<file path="src/rtl/uart_pkg.sv">
// Shared types and constants for the scheduled UART transmitter.
// The PARITY state exists only when UART_TX_PARITY_EN is defined.
package uart_pkg;

  localparam int         SAMPLE_RATE_DEF = 16;
  localparam int         DATA_BITS       = 8;
  localparam logic [3:0] UBRR_RESET      = 4'b0100;  // 115200 baud

  typedef enum logic [2:0] {
    IDLE   = 3'd0,
    START  = 3'd1,
    DATA   = 3'd2,
`ifdef UART_TX_PARITY_EN
    PARITY = 3'd3,
`endif
    STOP   = 3'd4
  } uart_state_e;

endpackage

</file>
<file path="src/rtl/rr_arbiter4.sv">
// Four-way round-robin selector: the search starts one past the last grant and wraps,
// so the last granted requester has the lowest priority.
module rr_arbiter4 (
  input  logic [3:0] i_req,
  input  logic [1:0] i_last,
  output logic [3:0] o_sel
);

  logic [1:0] w_idx;

  // Walk from the farthest candidate to the nearest; the nearest hit overwrites.
  always_comb begin
    o_sel = 4'b0000;
    w_idx = 2'd0;
    for (int k = 4; k >= 1; k--) begin
      w_idx = i_last + 2'(k);
      if (i_req[w_idx]) begin
        o_sel        = 4'b0000;
        o_sel[w_idx] = 1'b1;
      end
    end
  end

endmodule

</file>
<file path="src/rtl/uart_tx_sched.sv">
// Shared UART transmitter: round-robin grant among four byte sources, 8N1 framing
// (8E1 when UART_TX_PARITY_EN is defined), baud-select changes deferred to IDLE.
module uart_tx_sched
  import uart_pkg::*;
#(
  parameter int NUM_REQ     = 4,
  parameter int SAMPLE_RATE = SAMPLE_RATE_DEF
) (
  input  logic                 clk,
  input  logic                 reset,
  input  logic                 tick,
  input  logic [NUM_REQ-1:0]   req_valid,
  input  logic [8*NUM_REQ-1:0] req_data,
  output logic [NUM_REQ-1:0]   req_ready,
  input  logic                 cfg_wr,
  input  logic [3:0]           cfg_ubrr,
  output logic [3:0]           ubrr_out,
  output logic                 txd,
  output logic                 busy,
  output logic [1:0]           grant_id,
  output uart_state_e          dbg_state
);

  // Handshake: a byte moves on any edge where req_valid[i] & req_ready[i]; requesters
  // hold valid/data stable until then and never derive valid from ready.
  uart_state_e r_state;
  logic [3:0]  r_tick_cnt;
  logic [2:0]  r_bit_idx;
  logic [7:0]  r_data;
  logic        r_pend;
  logic [3:0]  r_pend_code;

  logic [3:0]  w_sel;
  logic [1:0]  w_sel_id;
  logic [7:0]  w_byte;
  logic        w_can_grant;
  logic        w_fire;
  logic        w_bit_done;

  rr_arbiter4 u_arb (
    .i_req  (req_valid),
    .i_last (grant_id),
    .o_sel  (w_sel)
  );

  always_comb begin
    w_sel_id = 2'd0;
    case (w_sel)
      4'b0010: w_sel_id = 2'd1;
      4'b0100: w_sel_id = 2'd2;
      4'b1000: w_sel_id = 2'd3;
      default: w_sel_id = 2'd0;
    endcase
  end

  // A config write, current or pending, takes the IDLE slot ahead of any grant.
  assign w_can_grant = (r_state == IDLE) && !r_pend && !cfg_wr;
  assign req_ready   = w_can_grant ? w_sel : '0;
  assign w_fire      = |(req_valid & req_ready);
  assign w_byte      = req_data[{w_sel_id, 3'b000} +: 8];
  assign w_bit_done  = tick && (r_tick_cnt == 4'(SAMPLE_RATE - 1));
  assign dbg_state   = r_state;

  always_ff @(posedge clk or posedge reset) begin
    if (reset) begin
      r_state     <= IDLE;
      txd         <= 1'b1;
      busy        <= 1'b0;
      grant_id    <= 2'd3;
      ubrr_out    <= UBRR_RESET;
      r_pend      <= 1'b0;
      r_pend_code <= 4'd0;
      r_tick_cnt  <= 4'd0;
      r_bit_idx   <= 3'd0;
      r_data      <= 8'd0;
    end else begin
      if (cfg_wr) begin
        r_pend      <= 1'b1;
        r_pend_code <= cfg_ubrr;
      end
      // Ticks only matter inside a frame; each bit boundary restarts the count.
      if (r_state != IDLE && tick)
        r_tick_cnt <= w_bit_done ? 4'd0 : r_tick_cnt + 4'd1;

      case (r_state)
        IDLE: begin
          if (r_pend) begin
            ubrr_out <= r_pend_code;
            if (!cfg_wr) r_pend <= 1'b0;
          end else if (w_fire) begin
            r_data     <= w_byte;
            grant_id   <= w_sel_id;
            r_state    <= START;
            txd        <= 1'b0;
            busy       <= 1'b1;
            r_tick_cnt <= 4'd0;
          end
        end
        START: begin
          if (w_bit_done) begin
            r_state   <= DATA;
            r_bit_idx <= 3'd0;
            txd       <= r_data[0];
          end
        end
        DATA: begin
          if (w_bit_done) begin
            if (r_bit_idx == 3'(DATA_BITS - 1)) begin
`ifdef UART_TX_PARITY_EN
              r_state <= PARITY;
              txd     <= ^r_data;
`else
              r_state <= STOP;
              txd     <= 1'b1;
`endif
            end else begin
              r_bit_idx <= r_bit_idx + 3'd1;
              txd       <= r_data[3'(r_bit_idx + 3'd1)];
            end
          end
        end
`ifdef UART_TX_PARITY_EN
        PARITY: begin
          if (w_bit_done) begin
            r_state <= STOP;
            txd     <= 1'b1;
          end
        end
`endif
        STOP: begin
          if (w_bit_done) begin
            r_state <= IDLE;
            busy    <= 1'b0;
            txd     <= 1'b1;
          end
        end
        default: begin
          r_state <= IDLE;
          busy    <= 1'b0;
          txd     <= 1'b1;
        end
      endcase
    end
  end

endmodule

</file>
<file path="config.mk">
export PLATFORM = asap7
export DESIGN_NAME = uart_tx_sched
export DESIGN_NICKNAME = d
export VERILOG_FILES = /design/src/rtl/uart_pkg.sv /design/src/rtl/rr_arbiter4.sv /design/src/rtl/uart_tx_sched.sv
export SDC_FILE = /design/constraint.sdc
export NUM_CORES = 1
export LEC_CHECK = 0
export ABC_AREA = 1
export BUFFER_PORTS_ARGS = -buffer_cell BUFx4_ASAP7_75t_R
export CAP_MARGIN = 20
export CORE_AREA = 1 1 10.9 16
export CORNER = BC
export CTS_BUF_LIST = BUFx8_ASAP7_75t_R BUFx16f_ASAP7_75t_R
export DETAILED_ROUTE_END_ITERATION = 8
export DIE_AREA = 0 0 11.9 17
export GPL_TIMING_DRIVEN = 0
export PLACE_DENSITY = 0.42
export SLEW_MARGIN = 20
export SYNTH_ARGS = -nofsm -noshare
export SYNTH_HDL_FRONTEND = slang
export SYNTH_SLANG_ARGS = --single-unit
</file>
<file path="constraint.sdc">
# times in ps, capacitances in fF
create_clock -name clk -period 530 [get_ports clk]
set_input_delay 26.5 -clock clk [delete_from_list [all_inputs] [get_ports clk]]
set_output_delay 26.5 -clock clk [all_outputs]
set_load 2 [all_outputs]
</file>
==> results.ini, run 1 <==
[cells_and_area]
layout_commonest_cell = BUFx4
drive_gt1_share_pct = 29.44
layout.nets = 420
layout_common_cells = 56 x BUFx4, 40 x NAND2x1, 38 x INVx1
synthToLayoutAreaGrowth_pct = 31.89
diodes = 0

[route]
drc = 0
num_vias = 2573
drtIter0Drc = 24
wl_per_cell_um = 1.583
ant_nets = 0
vias_per_cell = 5.283
first_pass_iters = 2
wl_um = 771

[setup_path]
r2r_cells = 13
r2r-start = grant_id[1]$_DFFE_PP1P_
critical-path-top-delay-family = simple AND/OR/NAND/NOR gates
rrSetupSlack_ps = 255
cp_data_required_time_ps = 552
critical_path_class = flop to flop
path_cells = BUFx6f -> XOR2x1 -> OAI21x1 -> NAND2x2 -> AOI21x1 -> NAND2x2 -> NAND2x2 -> INVx8 -> BUFx12f -> NAND2x2 -> AOI21x1 -> NOR2x1 -> AOI21x1
r2r-end = r_data[3]$_DFFE_PP0P_
cp.arrival_ps = 297
worst-path-buf-inv = 3
cpMostUsedCell = NAND2x2
start_kind = flop
slowest_delay_ps = 42
crit_slowest_cell = DFFASRHQNx1
cp_max_fo = 10
endpoint_kind = flop

[power_and_ir_drop]
finalPower_w = 0.0008079
p_per_area_nw_per_um2 = 17110
vdd_drop_max_mv = 3.477
p_leak_nw = 24.96

[run_status]
outcome = finished clean

[die]
start_util_pct = 24.53
num_rows = 55
die_w_um = 11.90
die_height_um = 17
die_area_um2 = 202.3
core_um2 = 145.9
ioPinCount = 59

[yosys]
ys.flop_type = DFFASRHQNx1
synth_area_leaders = DFFASRHQNx1 33%, NAND2x1 9.8%, AOI21x1 8.5%
async_flop_share_pct = 100.0
synth_top_area_cell = DFFASRHQNx1
netlist_instances = 283
ys_ff_latch = 31
syn-mean-instance-area_um2 = 0.1265
seq_area_frac_synth_pct = 32.83
yosysTopAreaCellShare_pct = 32.83
ys_warn_count = 1
ys_types = 32
syn_area_um2 = 35.79

[sta]
tightest_slew_ps = 206.3
fin_ws_ps = 255.0
slew_violations = 0
finalHoldViolCount = 0
setup_viol = 0
skew_ps = 1.800
final.period_utilization_pct = 51.88
finalSetupTns_ps = 0
fmax_mhz = 3637
relSlewSlack_pct = 35.54
fin_crit_ps = 275.0
rsz0062_at_grt = false
hold_ws_ps = 7.911

[clock_network]
cts_buffer_depth = 2
cts_resized = 0
root_buffer = BUFx8
postCtsSetupRepairBufs = 0
cts_hold_buf = 0
htreeDepth = 2
clk_pin_slew_ps = 11
clkSinkCount = 31
cts_tree = built
clkLatencyLatePin_ps = 36
numCtsBuffers = 5

[worst_hold_path]
whs_endpoint = r_pend_code[1]$_DFFE_PP0P_
hold_start = cfg_ubrr[1]
holdPathStages = 2
hp-class = input pin to flop

[global_route]
grt_pass1_wl_mm = 1.291
grt_use_m2_pct = 9.985
grt_busiest_layer = M3
track_usage_pct = 5.064
grt_use_m3_pct = 10.62
first_global_vias = 2697
grt-ovfl-total = 0
grt_max_degree = 32
grt_util_m4_pct = 1.562

[placement]
hpwl_um = 636.7
detailedPlace.worstSlack_ps = 255.4
io_buffers = 56
place_congestion = 0.5147

[job]
cap_violations = 0

==> power by group <==
part,total (W),switching (W),internal (W)
Clock,0.0000866,0.0000341,0.0000525
Sequential,0.000151,0.0000200,0.000131
Combinational,0.000571,0.000345,0.000226
Total,0.000808,0.000399,0.000409
==> per-layer routing <==
layer | vias to the layer above | routed length (um)
M7 | - | 0
M6 | 0 | 0
M5 | 0 | 53
M4 | 44 | 50
M3 | 100 | 401
M2 | 1363 | 266
M1 | 1066 | -
==> final cells by class <==
cell class              count  area [um2]
inverters                  45       2.187
well taps                 110       3.208
repair buffers             56       5.715
flip-flops and latches     31       11.75
plain buffers               8       1.050
clock buffers               6       1.050
clock inverters             2      0.1312
fillers                   760       98.74
tie cells                  31       1.356
multi-input cells         198       20.76
==> kinds of logic (layout without fill, tap and decap cells) <==
family | after synthesis | after routing | share of synthesized area, %
AND/OR/NAND/NOR | 114 | 114 | 31.81
AO/OA/AOI/OAI | 83 | 83 | 25.70
XOR/XNOR | 1 | 1 | 0.4888
other | 1 | 31 | 0.1222
flip-flops | 31 | 31 | 32.83
buffers and inverters | 53 | 117 | 9.043
==> stage by stage <==
stage,instances,utilization (%),area (um2)
final,487,32.35,47.21
after CTS,487,32.35,47.21
after floorplan,313,-,37.11
after detailed placement,479,31.54,46.03
after global placement,479,31.54,46.03
after global routing,487,32.35,47.21
==> Yosys cell counts, types with 3 or more instances <==
master / count
AND2x2: 8
AND3x1: 15
AO21x1: 22
AOI21x1: 26
BUFx6f: 3
DFFASRHQNx1: 31
INVx1: 38
INVx2: 5
NAND2x1: 40
NAND2x2: 8
NAND3x1: 5
NOR2x1: 31
OA21x2: 11
OAI21x1: 18
==> flip-flops by register name, summed over array words and instances, names as in the netlist <==
name	cells
r_pend	1
r_tick_cnt	4
grant_id	2
txd	1
dbg_state	3
busy	1
r_pend_code	4
r_data	8
ubrr_out	4
r_bit_idx	3
==> worst reg2reg max path, stage delays in order (launching register included) <==
cell and delay (ps):
DFFASRHQNx1 42, BUFx6f 18, XOR2x1 30, OAI21x1 24, NAND2x2 17, AOI21x1 16
NAND2x2 18, NAND2x2 22, INVx8 17, BUFx12f 18, NAND2x2 7, AOI21x1 9
NOR2x1 12, AOI21x1 10
==> worst max path at each step <==
stage	cells after the start	startpoint	endpoint	slack, ps
6_report	13	grant_id[1]$_DFFE_PP1P_	r_data[3]$_DFFE_PP0P_	255
5_1_grt	13	grant_id[1]$_DFFE_PP1P_	r_data[0]$_DFFE_PP0P_	242
4_1_cts	13	grant_id[1]$_DFFE_PP1P_	r_data[3]$_DFFE_PP0P_	253
3_5_place_dp	13	grant_id[1]$_DFFE_PP1P_	r_data[3]$_DFFE_PP0P_	255
3_3_place_gp	13	grant_id[1]$_DFFE_PP1P_	r_data[3]$_DFFE_PP0P_	255
2_1_floorplan	12	grant_id[1]$_DFFE_PP1P_	r_data[5]$_DFFE_PP0P_	280
(Power assumes the default switching activity.)
==> inputs of run 2 (changes only) <==
- clock period: 530 -> 270 ps (I/O delays scaled with it)
==> results.ini, run 2 (synthesis results as in run 1) <==
[route]
wl_um = 780  ; +1.2%
drtIter0Drc = 31  ; +29%
ant_nets = 0  ; unchanged
wl_per_cell_um = 1.542  ; -2.6%
vias_per_cell = 5.225  ; -1.1%
drc = 0  ; unchanged
num_vias = 2644  ; +2.8%
first_pass_iters = 2  ; unchanged

[global_route]
track_usage_pct = 5.106  ; +0.042 points
grt-ovfl-total = 0  ; unchanged
first_global_vias = 2769  ; +2.7%
grt_max_degree = 32  ; unchanged
grt_pass1_wl_mm = 1.299  ; +0.62%

[power_and_ir_drop]
vdd_drop_max_mv = 6.857  ; +97%
p_leak_nw = 26.59  ; +6.5%
p_per_area_nw_per_um2 = 34050  ; +99%

[setup_path]
cp.arrival_ps = 280  ; -17 ps
r2r-end = r_data[1]$_DFFE_PP0P_
critical_path_class = flop to flop
cp_max_fo = 7  ; -3
start_kind = flop
rrSetupSlack_ps = 12  ; -243 ps
r2r-start = grant_id[1]$_DFFE_PP1P_
cp_data_required_time_ps = 292  ; -260 ps
r2r_cells = 13  ; unchanged
endpoint_kind = flop

[cells_and_area]
layout.nets = 439  ; +4.5%
synthToLayoutAreaGrowth_pct = 36.74
n_fill_cell = 773  ; +1.7%
drive_gt1_share_pct = 33.08  ; +3.6 points
largest_reg_flops = 8  ; unchanged
design_area_um2 = 48.95  ; +3.7%
diodes = 0  ; unchanged
layout_commonest_cell = BUFx4
layout_common_cells = 56 x BUFx4, 40 x NAND2x1, 38 x INVx1
multiInputGateArea_um2 = 20.82  ; +0.28%
ff_latch_area_um2 = 11.75  ; unchanged
top_register = r_data
postLayoutCoreUtil_pct = 33.54  ; +1.2 points

[die]
core_um2 = 145.9  ; unchanged
die_w_um = 11.90  ; unchanged
die_height_um = 17  ; unchanged
die_area_um2 = 202.3  ; unchanged
ioPinCount = 59  ; unchanged
start_util_pct = 24.53  ; unchanged
num_rows = 55  ; unchanged

[clock_network]
clkSinkCount = 31  ; unchanged
cts_buffer_depth = 2  ; unchanged
clkLatencyLatePin_ps = 36  ; about the same
htreeDepth = 2  ; unchanged
cts_tree = built
numCtsBuffers = 5  ; unchanged
root_buffer = BUFx8
clk_pin_slew_ps = 11  ; about the same

[sta]
final.period_utilization_pct = 95.68  ; +44 points
finalHoldViolCount = 0  ; unchanged
fmax_mhz = 3871  ; +6.4%
fin_crit_ps = 258.3  ; -16.61 ps
skew_ps = 1.818  ; +0.01763 ps
slew_violations = 0  ; unchanged
setup_viol = 0  ; unchanged
tightest_slew_ps = 205.3  ; -1.014 ps
relSlewSlack_pct = 35.86  ; +0.32 points
rsz0062_at_grt = false

[job]
cap_violations = 0  ; unchanged

[placement]
io_buffers = 56  ; unchanged
place_area_um2 = 46.03  ; unchanged
hpwl_um = 636.7  ; unchanged
place_congestion = 0.5147  ; unchanged

[worst_hold_path]
hp-class = input pin to flop
whs_endpoint = r_pend$_DFF_PP0_
holdPathStages = 2  ; unchanged
hold_start = cfg_wr

[run_status]
outcome = finished clean

[run 2: final cells by class]
class / count / share of cell area, %
Buffer: 8 / 2.145
Timing Repair Buffer: 75 / 15.07
Tie cell: 31 / 2.770
Clock inverter: 2 / 0.2681
Sequential cell: 31 / 24.01
Inverter: 45 / 4.498
Clock buffer: 6 / 2.145
Multi-Input combinational cell: 198 / 42.54
Tap cell: 110 / 6.553
[run 2: metal layers]
layer	vias to the layer above	wire length (um)	part of all wire (%)	global-route usage (%)
M7	-	0	0	0
M6	0	0	0	0
M5	0	51	6.5	2.523
M4	45	50	6.4	1.542
M3	96	405	52	10.78
M2	1400	272	35	10.02
M1	1103	-	-	-
[run 2: timing repair]
item | 4_1_cts | 5_1_grt
hold endpoints to repair | 8 | 0
hold buffers | 8 | 0
gates resized for setup | 1 | 1
pin swaps | 2 | 5
endpoints found under the setup margin | 10 | 9
setup buffers | 4 | 7
[run 2: where the power goes]
group,switching (W),total (W),internal (W)
sequential,0.0000381,0.000295,0.000257
clock,0.0000663,0.000169,0.000103
combinational,0.000697,0.00120,0.000505
[run 2: through the flow]
step / hold slack, ps / total power [W] / TNS (ps) / std cells / worst slack [ps]
after detailed placement: 33.23 / 0.001438 / -17.68 / 479 / -4.582
after global routing: 3.184 / 0.001749 / 0 / 506 / 0.1398
after global placement: 33.19 / 0.001436 / -23.19 / 479 / -5.417
after CTS: 1.470 / 0.001644 / 0 / 499 / 2.976
final: 2.478 / 0.001666 / 0 / 506 / 11.66
after floorplan: 15.80 / 0.001264 / 0 / 313 / 20.17
[run 2: how the worst max path moves through the flow]
stage	start	end	slack (ps)	cells past startpoint
CTS	grant_id[1]$_DFFE_PP1P_	r_data[3]$_DFFE_PP0P_	3	13
global placement	grant_id[1]$_DFFE_PP1P_	r_data[3]$_DFFE_PP0P_	-5	13
finish	grant_id[1]$_DFFE_PP1P_	r_data[1]$_DFFE_PP0P_	12	13
detailed placement	grant_id[1]$_DFFE_PP1P_	r_data[3]$_DFFE_PP0P_	-5	13
floorplan	grant_id[1]$_DFFE_PP1P_	r_data[5]$_DFFE_PP0P_	20	12
global route	grant_id[0]$_DFFE_PP1P_	r_data[0]$_DFFE_PP0P_	0.1	15
[run 2: worst max-delay path, stage by stage, from the launching register on]
cell	delay [ps]
DFFASRHQNx1	42
BUFx6f	18
XOR2x1	24
INVx2	12
NAND2x2	15
NAND2x2	10
AOI21x1	18
NAND2x2	11
BUFx6f	15
NAND2x2	13
BUFx3	21
OA21x2	19
OAI21x1	9
AOI21x1	8
==> inputs of run 3 (changes only) <==
- clock period: 270 -> 255 ps (I/O delays scaled with it)
==> results.ini, run 3 (synthesis results as in run 1) <==
[run_status]
outcome = finished clean

[power_and_ir_drop]
combPwrFrac_pct = 73.9  ; +1.8 points
vdd_drop_max_mv = 7.899  ; +15%
p_per_area_nw_per_um2 = 37550  ; +10%
p_leak_nw = 27.78  ; +4.5%
finalPower_w = 0.001886  ; +13%
p_switching_w = 0.0008861  ; +11%
intPower_w = 0.0009994  ; +16%
seqPwrFrac_pct = 16.5  ; -1.2 points
switching_share_pct = 47.00  ; -1.1 points
clockPowerShare_pct = 9.6  ; -0.6 points

[die]
start_util_pct = 24.53  ; unchanged
num_rows = 55  ; unchanged
die_w_um = 11.90  ; unchanged
die_height_um = 17  ; unchanged
die_area_um2 = 202.3  ; unchanged
core_um2 = 145.9  ; unchanged
ioPinCount = 59  ; unchanged

[route]
m2_length_um = 274  ; +0.74%
drtIter0Drc = 30  ; -3.2%
num_vias = 2687  ; +1.6%
wl_um = 804  ; +3.1%
drc = 0  ; unchanged
topRoutingLayerUsed = M5
first_pass_iters = 2  ; unchanged
wl_m4_um = 51  ; +2.0%
dr_wl_m3_um = 427  ; +5.4%
wl_per_cell_um = 1.561  ; +1.3%
vias_per_cell = 5.217  ; -0.15%
ant_nets = 0  ; unchanged

[cells_and_area]
fin_cells = 515  ; +1.8%
drive_gt1_share_pct = 35.80  ; +2.7 points
layout.nets = 448  ; +2.1%
layout_commonest_cell = BUFx4
layout_common_cells = 56 x BUFx4, 38 x INVx1, 35 x NAND2x1
diodes = 0  ; unchanged
top_register = r_data
synthToLayoutAreaGrowth_pct = 40.28
largest_reg_flops = 8  ; unchanged
n_fill_cell = 782  ; +1.2%

[setup_path]
cp.arrival_ps = 270  ; -10 ps
crit_slowest_cell = DFFASRHQNx1
slowest_delay_ps = 42  ; about the same
cpMostUsedCell = NAND2x2
endpoint_kind = flop
cp_max_fo = 9  ; +2
r2r-end = r_data[1]$_DFFE_PP0P_
rrSetupSlack_ps = 6  ; -5 ps
cp_data_required_time_ps = 277  ; -15 ps
path_cells = BUFx6f -> XOR2x1 -> INVx2 -> NAND2x2 -> NAND2x2 -> AOI21x1 -> NAND2x2 -> BUFx3 -> NAND2x2 -> BUFx6f -> OA21x2 -> OAI21x1 -> AOI21x1
critical_path_class = flop to flop
r2r-start = grant_id[0]$_DFFE_PP1P_
r2r_cells = 13  ; unchanged
start_kind = flop
worst-path-buf-inv = 4  ; unchanged
critical-path-top-delay-family = buffers and inverters

[worst_hold_path]
whs_endpoint = r_pend$_DFF_PP0_
holdPathStages = 2  ; unchanged
hp-class = input pin to flop
hold_start = cfg_wr

[global_route]
grt-ovfl-total = 0  ; unchanged
first_global_vias = 2837  ; +2.5%
grt_max_degree = 32  ; unchanged
track_usage_pct = 5.243  ; +0.14 points
grt_pass1_wl_mm = 1.337  ; +2.9%

[placement]
hpwl_um = 636.7  ; unchanged
place_congestion = 0.5147  ; unchanged
place_inst = 479  ; unchanged
io_buffers = 56  ; unchanged

[sta]
slew_violations = 0  ; unchanged
fin_crit_ps = 248.6  ; -9.710 ps
tightest_slew_ps = 205.9  ; +0.6431 ps
hold_ws_ps = 1.497  ; -0.9807 ps
setup_viol = 0  ; unchanged
skew_ps = 1.826  ; +0.008110 ps
rsz0062_at_grt = true
finalHoldViolCount = 0  ; unchanged
final.period_utilization_pct = 97.50  ; +1.8 points
relSlewSlack_pct = 35.66  ; -0.20 points
fmax_mhz = 4022  ; +3.9%

[clock_network]
cts_tree = built
root_buffer = BUFx8
clkSinkCount = 31  ; unchanged
numCtsBuffers = 5  ; unchanged
clkLatencyLatePin_ps = 36  ; about the same
cts_buffer_depth = 2  ; unchanged
htreeDepth = 2  ; unchanged
clk_pin_slew_ps = 11  ; about the same

[job]
cap_violations = 0  ; unchanged

-- run 3: through the flow --
step / setup TNS, ps / util, % / worst slack, ps / cell area (um2)
final: 0 / 34.41 / 6.369 / 50.21
after global routing: -9.525 / 34.41 / -2.318 / 50.21
after CTS: 0 / 33.96 / 0.8281 / 49.56
after detailed placement: -197.9 / 31.54 / -19.58 / 46.03
after global placement: -203.0 / 31.54 / -20.42 / 46.03
after floorplan: 0 / - / 5.170 / 37.11
-- run 3: repair_timing --
item / 4_1_cts / 5_1_grt
setup buffers: 17 / 3
gates resized for setup: 3 / 7
pin swaps: 8 / 9
setup endpoints to repair: 19 / 15
hold buffers: 8 / 0
cloned: 0 / 0
hold endpoints to repair: 8 / 0
-- run 3: cell type report --
type	count	area, um2	area share (%)
tap	110	3.208	6.388
tie	31	1.356	2.700
buffer	8	1.079	2.149
timing repair buffer	84	8.311	16.55
clock buffer	6	1.050	2.091
clock inverter	2	0.1312	0.2613
multi-input combinational	198	21.11	42.04
inverter	45	2.216	4.413
sequential	31	11.75	23.40
-- run 3: worst max path at each step --
| stage | cells past startpoint | start | slack [ps] | endpoint |
|---|---|---|---|---|
| after floorplan | 12 | grant_id[1]$_DFFE_PP1P_ | 5 | r_data[5]$_DFFE_PP0P_ |
| after global routing | 13 | grant_id[0]$_DFFE_PP1P_ | -2 | r_data[1]$_DFFE_PP0P_ |
| after CTS | 15 | grant_id[0]$_DFFE_PP1P_ | 0.8 | r_data[3]$_DFFE_PP0P_ |
| final | 13 | grant_id[0]$_DFFE_PP1P_ | 6 | r_data[1]$_DFFE_PP0P_ |
| after detailed placement | 13 | grant_id[1]$_DFFE_PP1P_ | -20 | r_data[3]$_DFFE_PP0P_ |
| after global placement | 13 | grant_id[1]$_DFFE_PP1P_ | -20 | r_data[3]$_DFFE_PP0P_ |
-- run 3: layer usage --
| metal | GRT usage (%) | vias up |
|---|---|---|
| M3 | 11.19 | 94 |
| M1 | - | 1122 |
| M7 | 0 | - |
| M6 | 0 | 0 |
| M4 | 1.542 | 45 |
| M5 | 2.523 | 0 |
| M2 | 10.25 | 1426 |
-- run 3: power by group through the flow --
stage	Combinational [W]	Clock, W	Sequential, W
floorplan	0.00103	0	0.000311
detailed placement	0.00120	0	0.000318
finish	0.00139	0.000180	0.000311
CTS	0.00136	0.000183	0.000311
global placement	0.00120	0	0.000317
global route	0.00147	0.000189	0.000316
-- run 3: worst register-to-register path, delay by kind of cell, from the launching register on --
| kind | cells | stage delay (ps) |
|---|---|---|
| DFF | 1 | 42 |
| buffers and inverters | 4 | 63 |
| and+or+nand+nor | 4 | 48 |
| AOI/OAI and AO/OA | 4 | 57 |
| xor gates and xnor gates | 1 | 25 |
